<file path="src/rtl/kmer_candidate_scheduler.sv">
`default_nettype none
// ============================================================================
// Module   : kmer_candidate_scheduler
// Brief    : Walks a signed read-position window, issues 4 k-mer candidates per
//            position to a shared lookup port and reports a per-position hit mask.
// Revision : 1.0 - initial release
// ============================================================================
module kmer_candidate_scheduler #(
    parameter int MAX_READ_BIT_WIDTH = 8,
    parameter int MAX_KMER_BIT_WIDTH = 6,
    parameter int MAX_KMER_WIDTH     = 64
) (
    input  logic                          clk,
    input  logic                          rstb,
    input  logic                          start,
    input  logic [MAX_READ_BIT_WIDTH:0]   cfgStartPos,
    input  logic [MAX_READ_BIT_WIDTH:0]   cfgEndPos,
    input  logic                          cfgDirection,
    input  logic [MAX_KMER_BIT_WIDTH-1:0] cfgKmerLength,
    output logic                          busy,
    output logic                          done,
    output logic [MAX_READ_BIT_WIDTH:0]   position,
    output logic                          direction,
    output logic [MAX_KMER_BIT_WIDTH-1:0] kmerLength,
    input  logic [2*MAX_KMER_WIDTH-1:0]   kmerCandidate0,
    input  logic [2*MAX_KMER_WIDTH-1:0]   kmerCandidate1,
    input  logic [2*MAX_KMER_WIDTH-1:0]   kmerCandidate2,
    input  logic [2*MAX_KMER_WIDTH-1:0]   kmerCandidate3,
    output logic                          queryValid,
    input  logic                          queryReady,
    output logic [2*MAX_KMER_WIDTH-1:0]   queryKmer,
    output logic [1:0]                    queryTag,
    input  logic                          respValid,
    input  logic [1:0]                    respTag,
    input  logic                          respHit,
    output logic                          resultValid,
    input  logic                          resultReady,
    output logic [MAX_READ_BIT_WIDTH:0]   resultPosition,
    output logic [3:0]                    resultHitMask,
    output logic                          errDupResp
);

    localparam int c_POS_W  = MAX_READ_BIT_WIDTH + 1;
    localparam int c_KMER_W = 2 * MAX_KMER_WIDTH;
    localparam logic [c_POS_W-1:0] c_POS_ONE = {{(c_POS_W-1){1'b0}}, 1'b1};

    typedef enum logic [2:0] {
        S_IDLE   = 3'd0,
        S_ISSUE  = 3'd1,
        S_WAIT   = 3'd2,
        S_REPORT = 3'd3,
        S_FINISH = 3'd4
    } state_t;

    state_t                        r_state;
    state_t                        w_next;

    logic [c_POS_W-1:0]            r_position;
    logic [c_POS_W-1:0]            r_end_pos;
    logic                          r_direction;
    logic [MAX_KMER_BIT_WIDTH-1:0] r_kmer_length;
    logic [1:0]                    r_issue_cnt;
    logic [3:0]                    r_rcv_mask;
    logic [3:0]                    r_hit_mask;
    logic                          r_err_dup;
    logic [c_POS_W-1:0]            r_result_pos;
    logic [3:0]                    r_result_mask;

    logic                          w_resp_fire;
    logic                          w_dup;
    logic [3:0]                    w_rcv_next;
    logic [3:0]                    w_hit_next;
    logic                          w_query_fire;
    logic                          w_last_issue;
    logic                          w_at_end;
    logic                          w_start_empty;
    logic                          w_result_fire;
    logic [c_KMER_W-1:0]           w_sel_kmer;

    // Responses are only meaningful while a position is in flight; late ones
    // arriving in IDLE/REPORT/FINISH are dropped.
    always_comb begin
        w_resp_fire   = respValid && ((r_state == S_ISSUE) || (r_state == S_WAIT));
        w_dup         = w_resp_fire && r_rcv_mask[respTag];
        w_rcv_next    = r_rcv_mask;
        w_hit_next    = r_hit_mask;
        if (w_resp_fire && !w_dup) begin
            w_rcv_next[respTag] = 1'b1;
            w_hit_next[respTag] = respHit;
        end
        w_query_fire  = (r_state == S_ISSUE) && queryReady;
        w_last_issue  = w_query_fire && (r_issue_cnt == 2'd3);
        w_at_end      = (r_position == r_end_pos);
        w_start_empty = ($signed(cfgStartPos) > $signed(cfgEndPos));
        w_result_fire = (r_state == S_REPORT) && resultReady;
    end

    always_comb begin
        w_sel_kmer = kmerCandidate0;
        case (r_issue_cnt)
            2'd0:    w_sel_kmer = kmerCandidate0;
            2'd1:    w_sel_kmer = kmerCandidate1;
            2'd2:    w_sel_kmer = kmerCandidate2;
            default: w_sel_kmer = kmerCandidate3;
        endcase
    end

    always_ff @(posedge clk) begin
        if (!rstb) begin
            r_state <= S_IDLE;
        end else begin
            r_state <= w_next;
        end
    end

    always_comb begin
        w_next = r_state;
        case (r_state)
            S_IDLE: begin
                if (start) begin
                    w_next = w_start_empty ? S_FINISH : S_ISSUE;
                end
            end
            S_ISSUE: begin
                if (w_last_issue) begin
                    w_next = (w_rcv_next == 4'hF) ? S_REPORT : S_WAIT;
                end
            end
            S_WAIT: begin
                if (w_rcv_next == 4'hF) begin
                    w_next = S_REPORT;
                end
            end
            S_REPORT: begin
                if (resultReady) begin
                    w_next = w_at_end ? S_FINISH : S_ISSUE;
                end
            end
            S_FINISH: begin
                w_next = S_IDLE;
            end
            default: begin
                w_next = S_IDLE;
            end
        endcase
    end

    always_ff @(posedge clk) begin
        if (!rstb) begin
            r_position    <= '0;
            r_end_pos     <= '0;
            r_direction   <= 1'b0;
            r_kmer_length <= '0;
            r_issue_cnt   <= 2'd0;
            r_rcv_mask    <= 4'h0;
            r_hit_mask    <= 4'h0;
            r_err_dup     <= 1'b0;
            r_result_pos  <= '0;
            r_result_mask <= 4'h0;
        end else begin
            r_rcv_mask <= w_rcv_next;
            r_hit_mask <= w_hit_next;
            if (w_dup) begin
                r_err_dup <= 1'b1;
            end
            if (w_query_fire) begin
                r_issue_cnt <= r_issue_cnt + 2'd1;
            end
            // Result registers capture the final mask on REPORT entry so the
            // consumer sees values that cannot move until its handshake.
            if ((r_state != S_REPORT) && (w_next == S_REPORT)) begin
                r_result_pos  <= r_position;
                r_result_mask <= w_hit_next;
            end
            if (w_result_fire && !w_at_end) begin
                r_position  <= r_position + c_POS_ONE;
                r_issue_cnt <= 2'd0;
                r_rcv_mask  <= 4'h0;
                r_hit_mask  <= 4'h0;
            end
            if ((r_state == S_IDLE) && start) begin
                r_position    <= cfgStartPos;
                r_end_pos     <= cfgEndPos;
                r_direction   <= cfgDirection;
                r_kmer_length <= cfgKmerLength;
                r_issue_cnt   <= 2'd0;
                r_rcv_mask    <= 4'h0;
                r_hit_mask    <= 4'h0;
                r_err_dup     <= 1'b0;
            end
        end
    end

    assign busy           = (r_state != S_IDLE);
    assign done           = (r_state == S_FINISH);
    assign position       = r_position;
    assign direction      = r_direction;
    assign kmerLength     = r_kmer_length;
    assign queryValid     = (r_state == S_ISSUE);
    assign queryTag       = (r_state == S_ISSUE) ? r_issue_cnt : 2'd0;
    assign queryKmer      = (r_state == S_ISSUE) ? w_sel_kmer : '0;
    assign resultValid    = (r_state == S_REPORT);
    assign resultPosition = r_result_pos;
    assign resultHitMask  = r_result_mask;
    assign errDupResp     = r_err_dup;

endmodule
`default_nettype wire

</file>
<file path="config.mk">
export PLATFORM = ihp-sg13g2
export DESIGN_NAME = kmer_candidate_scheduler
export DESIGN_NICKNAME = d
export VERILOG_FILES = /design/src/rtl/kmer_candidate_scheduler.sv
export SDC_FILE = /design/constraint.sdc
export NUM_CORES = 1
export LEC_CHECK = 0
export BUFFER_PORTS_ARGS = -buffer_cell sg13g2_buf_4
export CORE_AREA = 25 25 217 220
export CTS_BUF_LIST = sg13g2_buf_8
export DETAILED_ROUTE_END_ITERATION = 8
export DIE_AREA = 0 0 242 245
export PLACE_DENSITY_LB_ADDON = 0.12
export SKIP_CTS_REPAIR_TIMING = 1
export SLEW_MARGIN = 15
export SYNTH_ARGS = -nofsm -noshare
export SYNTH_HDL_FRONTEND = slang
export SYNTH_SLANG_ARGS = --single-unit
</file>
<file path="constraint.sdc">
create_clock -name clk -period 2 [get_ports clk]
set_input_delay 0 -clock clk [delete_from_list [all_inputs] [get_ports clk]]
set_output_delay 0 -clock clk [all_outputs]
set_load 0.01 [all_outputs]
</file>
==> impl_metrics.json, run 1 <==
{
  "status": "completed",
  "tapCellCount": 0,
  "diodes": 0,
  "drv_fanout": 0,
  "irDropWorstVdd_mv": 3.86,
  "drc": 0,
  "worstSetupEndpointType": "output pin",
  "yosysUniqueCellTypes": 33,
  "io_buffer_count": 709,
  "holdCritPathClass": "in2reg",
  "nNetsFinal": 1988,
  "place.gp.congestion": 0.792,
  "crit_path_start_kind": "flop",
  "grt_pass1_wl_um": 96700,
  "ys_ff_latch": 52,
  "yosys-top-cells-area": "mux4_1 42%, dfrbpq_1 22%, and2_1 11%",
  "post_drt_wl_per_cell_um": 52.0,
  "finalMaxSlewViolations": 0,
  "cts_buffer_depth": 2,
  "final_cell_mix": "709 x buf_4, 143 x and2_1, 129 x mux4_1",
  "rows": 51,
  "clk_latency_ns": 0.18,
  "period_share_pct": 91.0,
  "netlist_instances": 636,
  "num-fill-cells": 1866,
  "num_vias": 8692,
  "fmax_mhz": 549,
  "cts_buffers": 9,
  "dp_hpwl_um": 70500,
  "yosysTopAreaCell": "mux4_1",
  "drv_cap": 0,
  "vias_per_cell": 6.02,
  "final_common_cell": "buf_4",
  "postRouteAntennaNets": 0,
  "period_needed_ns": 1.82,
  "final-setup-viol-count": 0,
  "rsz0062_at_grt": "false",
  "place_ws_ns": 0.302,
  "fin_skew_ns": 0.00304,
  "synth_warnings": 1,
  "p_per_area_nw_per_um2": 163,
  "arrival_ns": 1.82,
  "worstPathRequired_ns": 2.00,
  "die_x_um": 242,
  "grt_pass1_vias": 8916,
  "cts_root_buffer": "buf_8",
  "coreArea_um2": 36900,
  "firstDrtPassIters": 4,
  "die_y_um": 245,
  "avgSynthCellArea_um2": 18.5,
  "synth_top_area_share_pct": 41.7,
  "die-area_um2": 59300,
  "whs_ns": 0.0102,
  "clock_sink_count": 52,
  "syn_area_um2": 11800,
  "worst-setup-path-type": "reg2out",
  "finalSetupTns_ns": 0,
  "cts_tree": "built",
  "grtUsageTotal_pct": 16.0,
  "finalHoldViolCount": 0,
  "relSlewSlack_pct": 83.4,
  "io_pins": 710,
  "power_leakage_nw": 1120,
  "path_clk_slew_ns": 0.03,
  "wirelength_um": 75200,
  "synthToLayoutAreaGrowth_pct": 94.9,
  "timing.final.ws_setup_ns": 0.179,
  "htree_levels": 3,
  "grt_remaining_overflow": 0,
  "drt-initial-drc-count": 724,
  "tightest_slew_ns": 0.415,
  "yosysSeqAreaShare_pct": 21.6,
  "start_util_pct": 31.9,
  "worstPathMaxFanout": 8,
  "grt_max_degree": 9,
  "antenna_found_initial": 0,
  "drive_gt1_share_pct": 51.1
}
[per-layer routing]
layer	wire [um]	vias up	track usage (%)	part of all wire, %
Metal5	903	-	0.714	1.2
Metal3	35500	292	26.6	47
Metal2	35400	4259	36.3	47
Metal4	3350	24	1.09	4.5
Metal1	-	4117	-	-
[per-stage QoR]
stage	area (um2)	power (W)	instances	util, %
floorplan	12200	0.00209	687	-
global placement	22500	0.00311	1415	60.9
detailed placement	22500	0.00313	1418	61.0
CTS	22700	0.00374	1431	61.6
global route	23000	0.00388	1444	62.2
finish	23000	0.00374	1444	62.2
[cells in the mapped netlist]
library cell	instances
nand3b_1	2
or2_1	1
nor2b_1	16
inv_1	10
nand2_2	1
mux4_1	129
nand4_1	5
nand3_1	6
and2_1	143
a21o_1	3
nor2_2	1
a21oi_1	32
nand2b_1	6
a21oi_2	1
dfrbpq_1	52
a221oi_1	3
and4_1	4
buf_4	1
buf_1	56
xnor2_1	2
xor2_1	19
and3_1	1
nor2_1	24
nor3_1	17
mux2_2	3
buf_8	7
buf_2	5
mux2_1	11
tiehi	1
a22oi_1	8
nor4_1	7
nand2_1	45
o21ai_1	14
[logic make-up after synthesis]
logic type	after synthesis	synth area share [%]
AOI/OAI and AO/OA	61	5.09
xor gates and xnor gates	21	2.59
buffers and inverters	79	5.82
DFF	52	21.6
muxes	143	43.9
other	1	0.0616
and+or+nand+nor	279	20.9
[worst paths after layout]
path,start,endpoint,slack [ns],depth (start not counted)
setup / recovery,r_issue_cnt[0],queryKmer[88],0.18,6
setup reg to reg,position[6],r_rcv_mask[2],0.38,7
hold reg to reg,resultHitMask[0],resultHitMask[0],0.30,2
hold / removal,cfgEndPos[6],r_end_pos[6],0.01,3
[sequential cells by signal, summed over array words and instances, names as in the netlist, 3 cells and up]
signal          flops
kmerLength          6
position            9
r_end_pos           9
r_hit_mask          4
r_rcv_mask          4
r_state             3
resultHitMask       4
resultPosition      9
[power by group]
group	internal (W)	switching (W)
Sequential	0.00146	0.0000293
Combinational	0.00106	0.000591
Clock	0.000337	0.000256
Total	0.00287	0.000877
[worst max-delay path: stages (launching register included)]
cell and delay, ns:
dfrbpq_1 0.25, buf_1 0.20, buf_1 0.33, buf_1 0.38
mux4_1 0.32, and2_1 0.09, buf_4 0.08
[area by class of cell]
type | count | area (um2) | share of cell area [%]
clock buffers | 9 | 212 | 0.924
clock inverters | 4 | 21.8 | 0.0948
inverters | 10 | 54.4 | 0.237
multi-input cells | 504 | 8550 | 37.2
flip-flops and latches | 52 | 2550 | 11.1
tie cells | 52 | 377 | 1.64
repair buffers | 813 | 11200 | 48.8
Note: power is estimated with default switching activity, not from simulation.
==> run 2, diff against run 1 <==
--- a/config.mk
+++ b/config.mk
@@ -6,10 +6,12 @@
 export NUM_CORES = 1
 export LEC_CHECK = 0
 export BUFFER_PORTS_ARGS = -buffer_cell sg13g2_buf_4
-export CORE_AREA = 25 25 217 220
+export CELL_PAD_IN_SITES_DETAIL_PLACEMENT = 1
+export CELL_PAD_IN_SITES_GLOBAL_PLACEMENT = 1
+export CORE_MARGIN = 25
+export CORE_UTILIZATION = 29
 export CTS_BUF_LIST = sg13g2_buf_8
 export DETAILED_ROUTE_END_ITERATION = 8
-export DIE_AREA = 0 0 242 245
 export PLACE_DENSITY_LB_ADDON = 0.12
 export SKIP_CTS_REPAIR_TIMING = 1
 export SLEW_MARGIN = 15
==> impl_metrics.json, run 2 (synthesized netlist as in run 1, its figures left out) <==
{
  "status": "finished with violations",
  "violations": "hold timing",
  "worst-setup-path-type": "reg2out",
  "whs_path_depth": 3,
  "clk_latency_ns": 0.18,
  "start_util_pct": 29.8,
  "post_drt_wl_per_cell_um": 56.2,
  "period_share_pct": 90.9,
  "grt_remaining_overflow": 0,
  "dp_hpwl_um": 76000,
  "drive_gt1_share_pct": 50.6,
  "power_leakage_nw": 1150,
  "total_power_w": 0.00373,
  "cp_common_cell": "buf_1",
  "vias_per_cell": 5.99,
  "rsz0062_at_grt": "false",
  "ff2ff_setup_slack_ns": 0.31,
  "postRouteAntennaNets": 0,
  "coreArea_um2": 39500,
  "worstSetupEndpointType": "output pin",
  "grt_pass1_vias": 8834,
  "drc": 0,
  "relSlewSlack_pct": 82.6,
  "grtUsageTotal_pct": 15.9,
  "die-area_um2": 63300,
  "final_common_cell": "buf_4",
  "holdCritStartpoint": "cfgKmerLength[0]",
  "num_vias": 8605,
  "place.gp.congestion": 0.769,
  "reg2reg_to": "r_rcv_mask[2]",
  "die_x_um": 252,
  "timing.final.ws_setup_ns": 0.182,
  "cts_buffer_depth": 2,
  "wirelength_um": 80700,
  "tightest_slew_ns": 0.436,
  "arrival_ns": 1.82,
  "die_y_um": 252,
  "io_buffer_count": 709,
  "p_per_area_nw_per_um2": 163,
  "whs_ns": -0.00286,
  "clock_sink_count": 52,
  "holdCritPathClass": "in2reg",
  "finalMaxSlewViolations": 0,
  "cpMaxStageDelayCell": "buf_1",
  "grt_max_degree": 9,
  "grt_pass1_wl_um": 101000,
  "worstPathMaxFanout": 8,
  "r2r_start": "position[0]",
  "cts_buffers": 9,
  "rows": 52,
  "final-setup-viol-count": 0,
  "period_needed_ns": 1.82,
  "cts_root_buffer": "buf_8",
  "crit_path_max_incr_delay_ns": 0.35,
  "fin_skew_ns": 0.00437,
  "drv_cap": 0,
  "crit_path_start_kind": "flop",
  "antenna_found_initial": 0,
  "irDropWorstVdd_mv": 2.86,
  "finalHoldViolCount": 1,
  "path_cells": "buf_1, buf_1, buf_1, mux4_1, and2_1, buf_4",
  "firstDrtPassIters": 4,
  "path_clk_slew_ns": 0.03,
  "fmax_mhz": 550,
  "htree_levels": 3,
  "worstPathRequired_ns": 2.00,
  "cts_tree": "built",
  "final_cell_mix": "709 x buf_4, 143 x and2_1, 129 x mux4_1",
  "placed_area_um2": 22500,
  "io_pins": 710,
  "nNetsFinal": 1981,
  "final_area_um2": 22800,
  "drv_fanout": 0,
  "synthToLayoutAreaGrowth_pct": 93.7,
  "final_util_pct": 57.8,
  "drt-initial-drc-count": 613,
  "place_ws_ns": 0.288,
  "finalSetupTns_ns": 0,
  "ff2ff_path_depth": 7,
  "hold_end": "kmerLength[0]",
  "diodes": 0,
  "tapCellCount": 0
}
==> run 2: changes by cell type in the layout (fill, tap and decap cells not counted), sizes merged <==
cell	previous run	this run
buf	809	807
dlygate4sd3	13	8
==> run 2: area by class of cell <==
class,instances,area (um2)
clock buffers,9,212
clock inverters,4,21.8
tie cells,52,377
multi-input cells,504,8540
fillers,2574,16700
repair buffers,806,11100
inverters,10,54.4
flip-flops and latches,52,2550
==> run 2: worst max path at each step <==
| stage | end | slack (ns) | start |
|---|---|---|---|
| 3_5_place_dp | r_rcv_mask[2] | 0.29 | position[0] |
| 5_1_grt | queryKmer[42] | 0.07 | r_issue_cnt[0] |
| 4_1_cts | queryKmer[31] | 0.15 | r_issue_cnt[1] |
| 6_report | queryKmer[47] | 0.18 | r_issue_cnt[0] |
| 3_3_place_gp | r_rcv_mask[2] | 0.32 | position[0] |
| 2_1_floorplan | resultPosition[3] | 0.61 | r_state[1] |
==> run 2: power breakdown <==
| part | internal, W | switching [W] |
|---|---|---|
| sequential | 0.00146 | 0.0000324 |
| combinational | 0.00105 | 0.000589 |
| clock | 0.000337 | 0.000259 |
==> run 2: critical path: cells and delay by family (launching register included) <==
kind	cells	cell delay [ns]
multiplexers	1	0.30
flip-flops	1	0.27
AND/OR/NAND/NOR	1	0.09
buffers and inverters	4	0.98
==> run 2: per-layer routing <==
metal   GRT usage (%)  vias to the layer above  wire length (um)
Metal5          0.755                        -              1020
Metal4           1.11                       22              2790
Metal3           27.0                      215             38500
Metal2           35.7                     4261             38400
Metal1              -                     4107                 -
==> run 2: stage by stage <==
| step | hold WS [ns] | cells |
|---|---|---|
| 3_3_place_gp | 0.173 | 1416 |
| 5_1_grt | 0.00128 | 1437 |
| 2_1_floorplan | 0.106 | 687 |
| 6_report | -0.00286 | 1437 |
| 4_1_cts | -0.0184 | 1429 |
| 3_5_place_dp | 0.177 | 1416 |
==> run 3, diff against run 2 <==
--- a/config.mk
+++ b/config.mk
@@ -9,7 +9,7 @@
 export CELL_PAD_IN_SITES_DETAIL_PLACEMENT = 1
 export CELL_PAD_IN_SITES_GLOBAL_PLACEMENT = 1
 export CORE_MARGIN = 25
-export CORE_UTILIZATION = 29
+export CORE_UTILIZATION = 31
 export CTS_BUF_LIST = sg13g2_buf_8
 export DETAILED_ROUTE_END_ITERATION = 8
 export PLACE_DENSITY_LB_ADDON = 0.12
==> constraint.sdc (replaced) <==
create_clock -name clk -period 2.1 [get_ports clk]
set_input_delay 0 -clock clk [delete_from_list [all_inputs] [get_ports clk]]
set_output_delay 0 -clock clk [all_outputs]
set_load 0.01 [all_outputs]
==> impl_metrics.json, run 3 (synthesized netlist as in run 1, its figures left out) <==
{
  "fin_skew_ns": 0.00367,
  "holdCritPathClass": "in2reg",
  "tapCellCount": 0,
  "final_cell_mix": "709 x buf_4, 143 x and2_1, 129 x mux4_1",
  "relSlewSlack_pct": 83.4,
  "tightest_slew_ns": 0.416,
  "period_needed_ns": 1.87,
  "crit_path_max_incr_delay_ns": 0.31,
  "status": "completed",
  "path_cells": "buf_1, buf_1, buf_1, buf_1, mux4_1, and2_1, buf_4",
  "finalHoldViolCount": 0,
  "cp.buffers_inverters": 5,
  "final-setup-viol-count": 0,
  "die-area_um2": 60000,
  "path_clk_slew_ns": 0.03,
  "cts_tree": "built",
  "diodes": 0,
  "seqPwrFrac_pct": 40.0,
  "drv_fanout": 0,
  "die_x_um": 245,
  "p_per_area_nw_per_um2": 156,
  "firstDrtPassIters": 4,
  "clock_sink_count": 52,
  "fmax_mhz": 536,
  "grt_remaining_overflow": 0,
  "grt_max_degree": 9,
  "grtUsageTotal_pct": 16.5,
  "cts_root_buffer": "buf_8",
  "cts_buffers": 9,
  "antenna_found_initial": 0,
  "io_buffer_count": 709,
  "clk_latency_ns": 0.18,
  "start_util_pct": 31.4,
  "drv_cap": 0,
  "postRouteAntennaNets": 0,
  "final_util_pct": 61.0,
  "p_sw_w": 0.000836,
  "grt_pass1_vias": 8749,
  "pwr-share-comb_pct": 44.1,
  "drt-initial-drc-count": 660,
  "nNetsFinal": 1980,
  "grt_pass1_wl_um": 102000,
  "die_y_um": 245,
  "dp_hpwl_um": 74200,
  "drc": 0,
  "cpLargestDelayFamily": "buffers and inverters",
  "htree_levels": 3,
  "rsz0062_at_grt": "false",
  "period_share_pct": 88.9,
  "vias_per_cell": 5.95,
  "whs_ns": 0.00660,
  "power_leakage_nw": 1010,
  "post_drt_wl_per_cell_um": 54.8,
  "io_pins": 710,
  "num_vias": 8541,
  "final_common_cell": "buf_4",
  "clkPwrFrac_pct": 15.9,
  "place.gp.congestion": 0.768,
  "worstPathRequired_ns": 2.10,
  "wirelength_um": 78600,
  "worstPathMaxFanout": 8,
  "synthToLayoutAreaGrowth_pct": 94.0,
  "arrival_ns": 1.87,
  "finalSetupTns_ns": 0,
  "final_area_um2": 22900,
  "worstSetupEndpointType": "output pin",
  "crit_path_start_kind": "flop",
  "finalMaxSlewViolations": 0,
  "p_int_w": 0.00272,
  "cpMaxStageDelayCell": "buf_1",
  "rows": 51,
  "drive_gt1_share_pct": 50.6,
  "cp_common_cell": "buf_1",
  "placed_area_um2": 22500,
  "coreArea_um2": 37500,
  "irDropWorstVdd_mv": 2.76,
  "cts_buffer_depth": 2,
  "swShare_pct": 23.5,
  "worst-setup-path-type": "reg2out"
}
[run 3: cell count changes in the layout (fill, tap and decap cells not counted)]
cell           change
buf_1              -4
buf_2              -1
buf_8              +1
dlygate4sd3_1      +3
[run 3: through the flow]
step | setup slack [ns] | total power, W | instances
finish | 0.234 | 0.00356 | 1436
global placement | 0.466 | 0.00296 | 1412
global route | 0.103 | 0.00369 | 1436
CTS | 0.241 | 0.00355 | 1425
floorplan | 0.712 | 0.00199 | 687
detailed placement | 0.428 | 0.00298 | 1412
[run 3: power groups by stage]
stage,clock network [W],logic [W],registers (W)
after detailed placement,0,0.00155,0.00144
after CTS,0.000576,0.00155,0.00142
after global placement,0,0.00152,0.00144
after floorplan,0,0.000565,0.00143
final,0.000565,0.00157,0.00142
after global routing,0.000607,0.00165,0.00143
[run 3: area by class of cell]
class | instances | area [um2]
clock buffer | 9 | 212
sequential | 52 | 2550
multi-input combinational | 504 | 8540
tie | 52 | 377
clock inverter | 4 | 21.8
timing repair buffer | 805 | 11100
fill | 2431 | 14600
inverter | 10 | 54.4
[run 3: layer usage]
metal / part of all wire (%) / global-route usage (%) / vias to the layer above / wire (um)
Metal1: - / - / 4107 / -
Metal2: 48 / 37.6 / 4116 / 38100
Metal3: 46 / 27.0 / 274 / 35800
Metal4: 3.7 / 1.23 / 44 / 2930
Metal5: 2.2 / 1.27 / - / 1740
[run 3: path summary, 6_finish.rpt]
kind | from | end | slack (ns) | cells after the start
hold / removal | cfgEndPos[2] | r_end_pos[2] | 0.007 | 3
setup / recovery | r_issue_cnt[1] | queryKmer[104] | 0.23 | 7
hold reg to reg | resultHitMask[2] | resultHitMask[2] | 0.30 | 2
setup reg to reg | position[0] | r_rcv_mask[2] | 0.47 | 7
[run 3: worst min-delay path: stages]
cell,delay (ns)
buf_4,0.06
nand2_1,0.03
a21oi_1,0.05
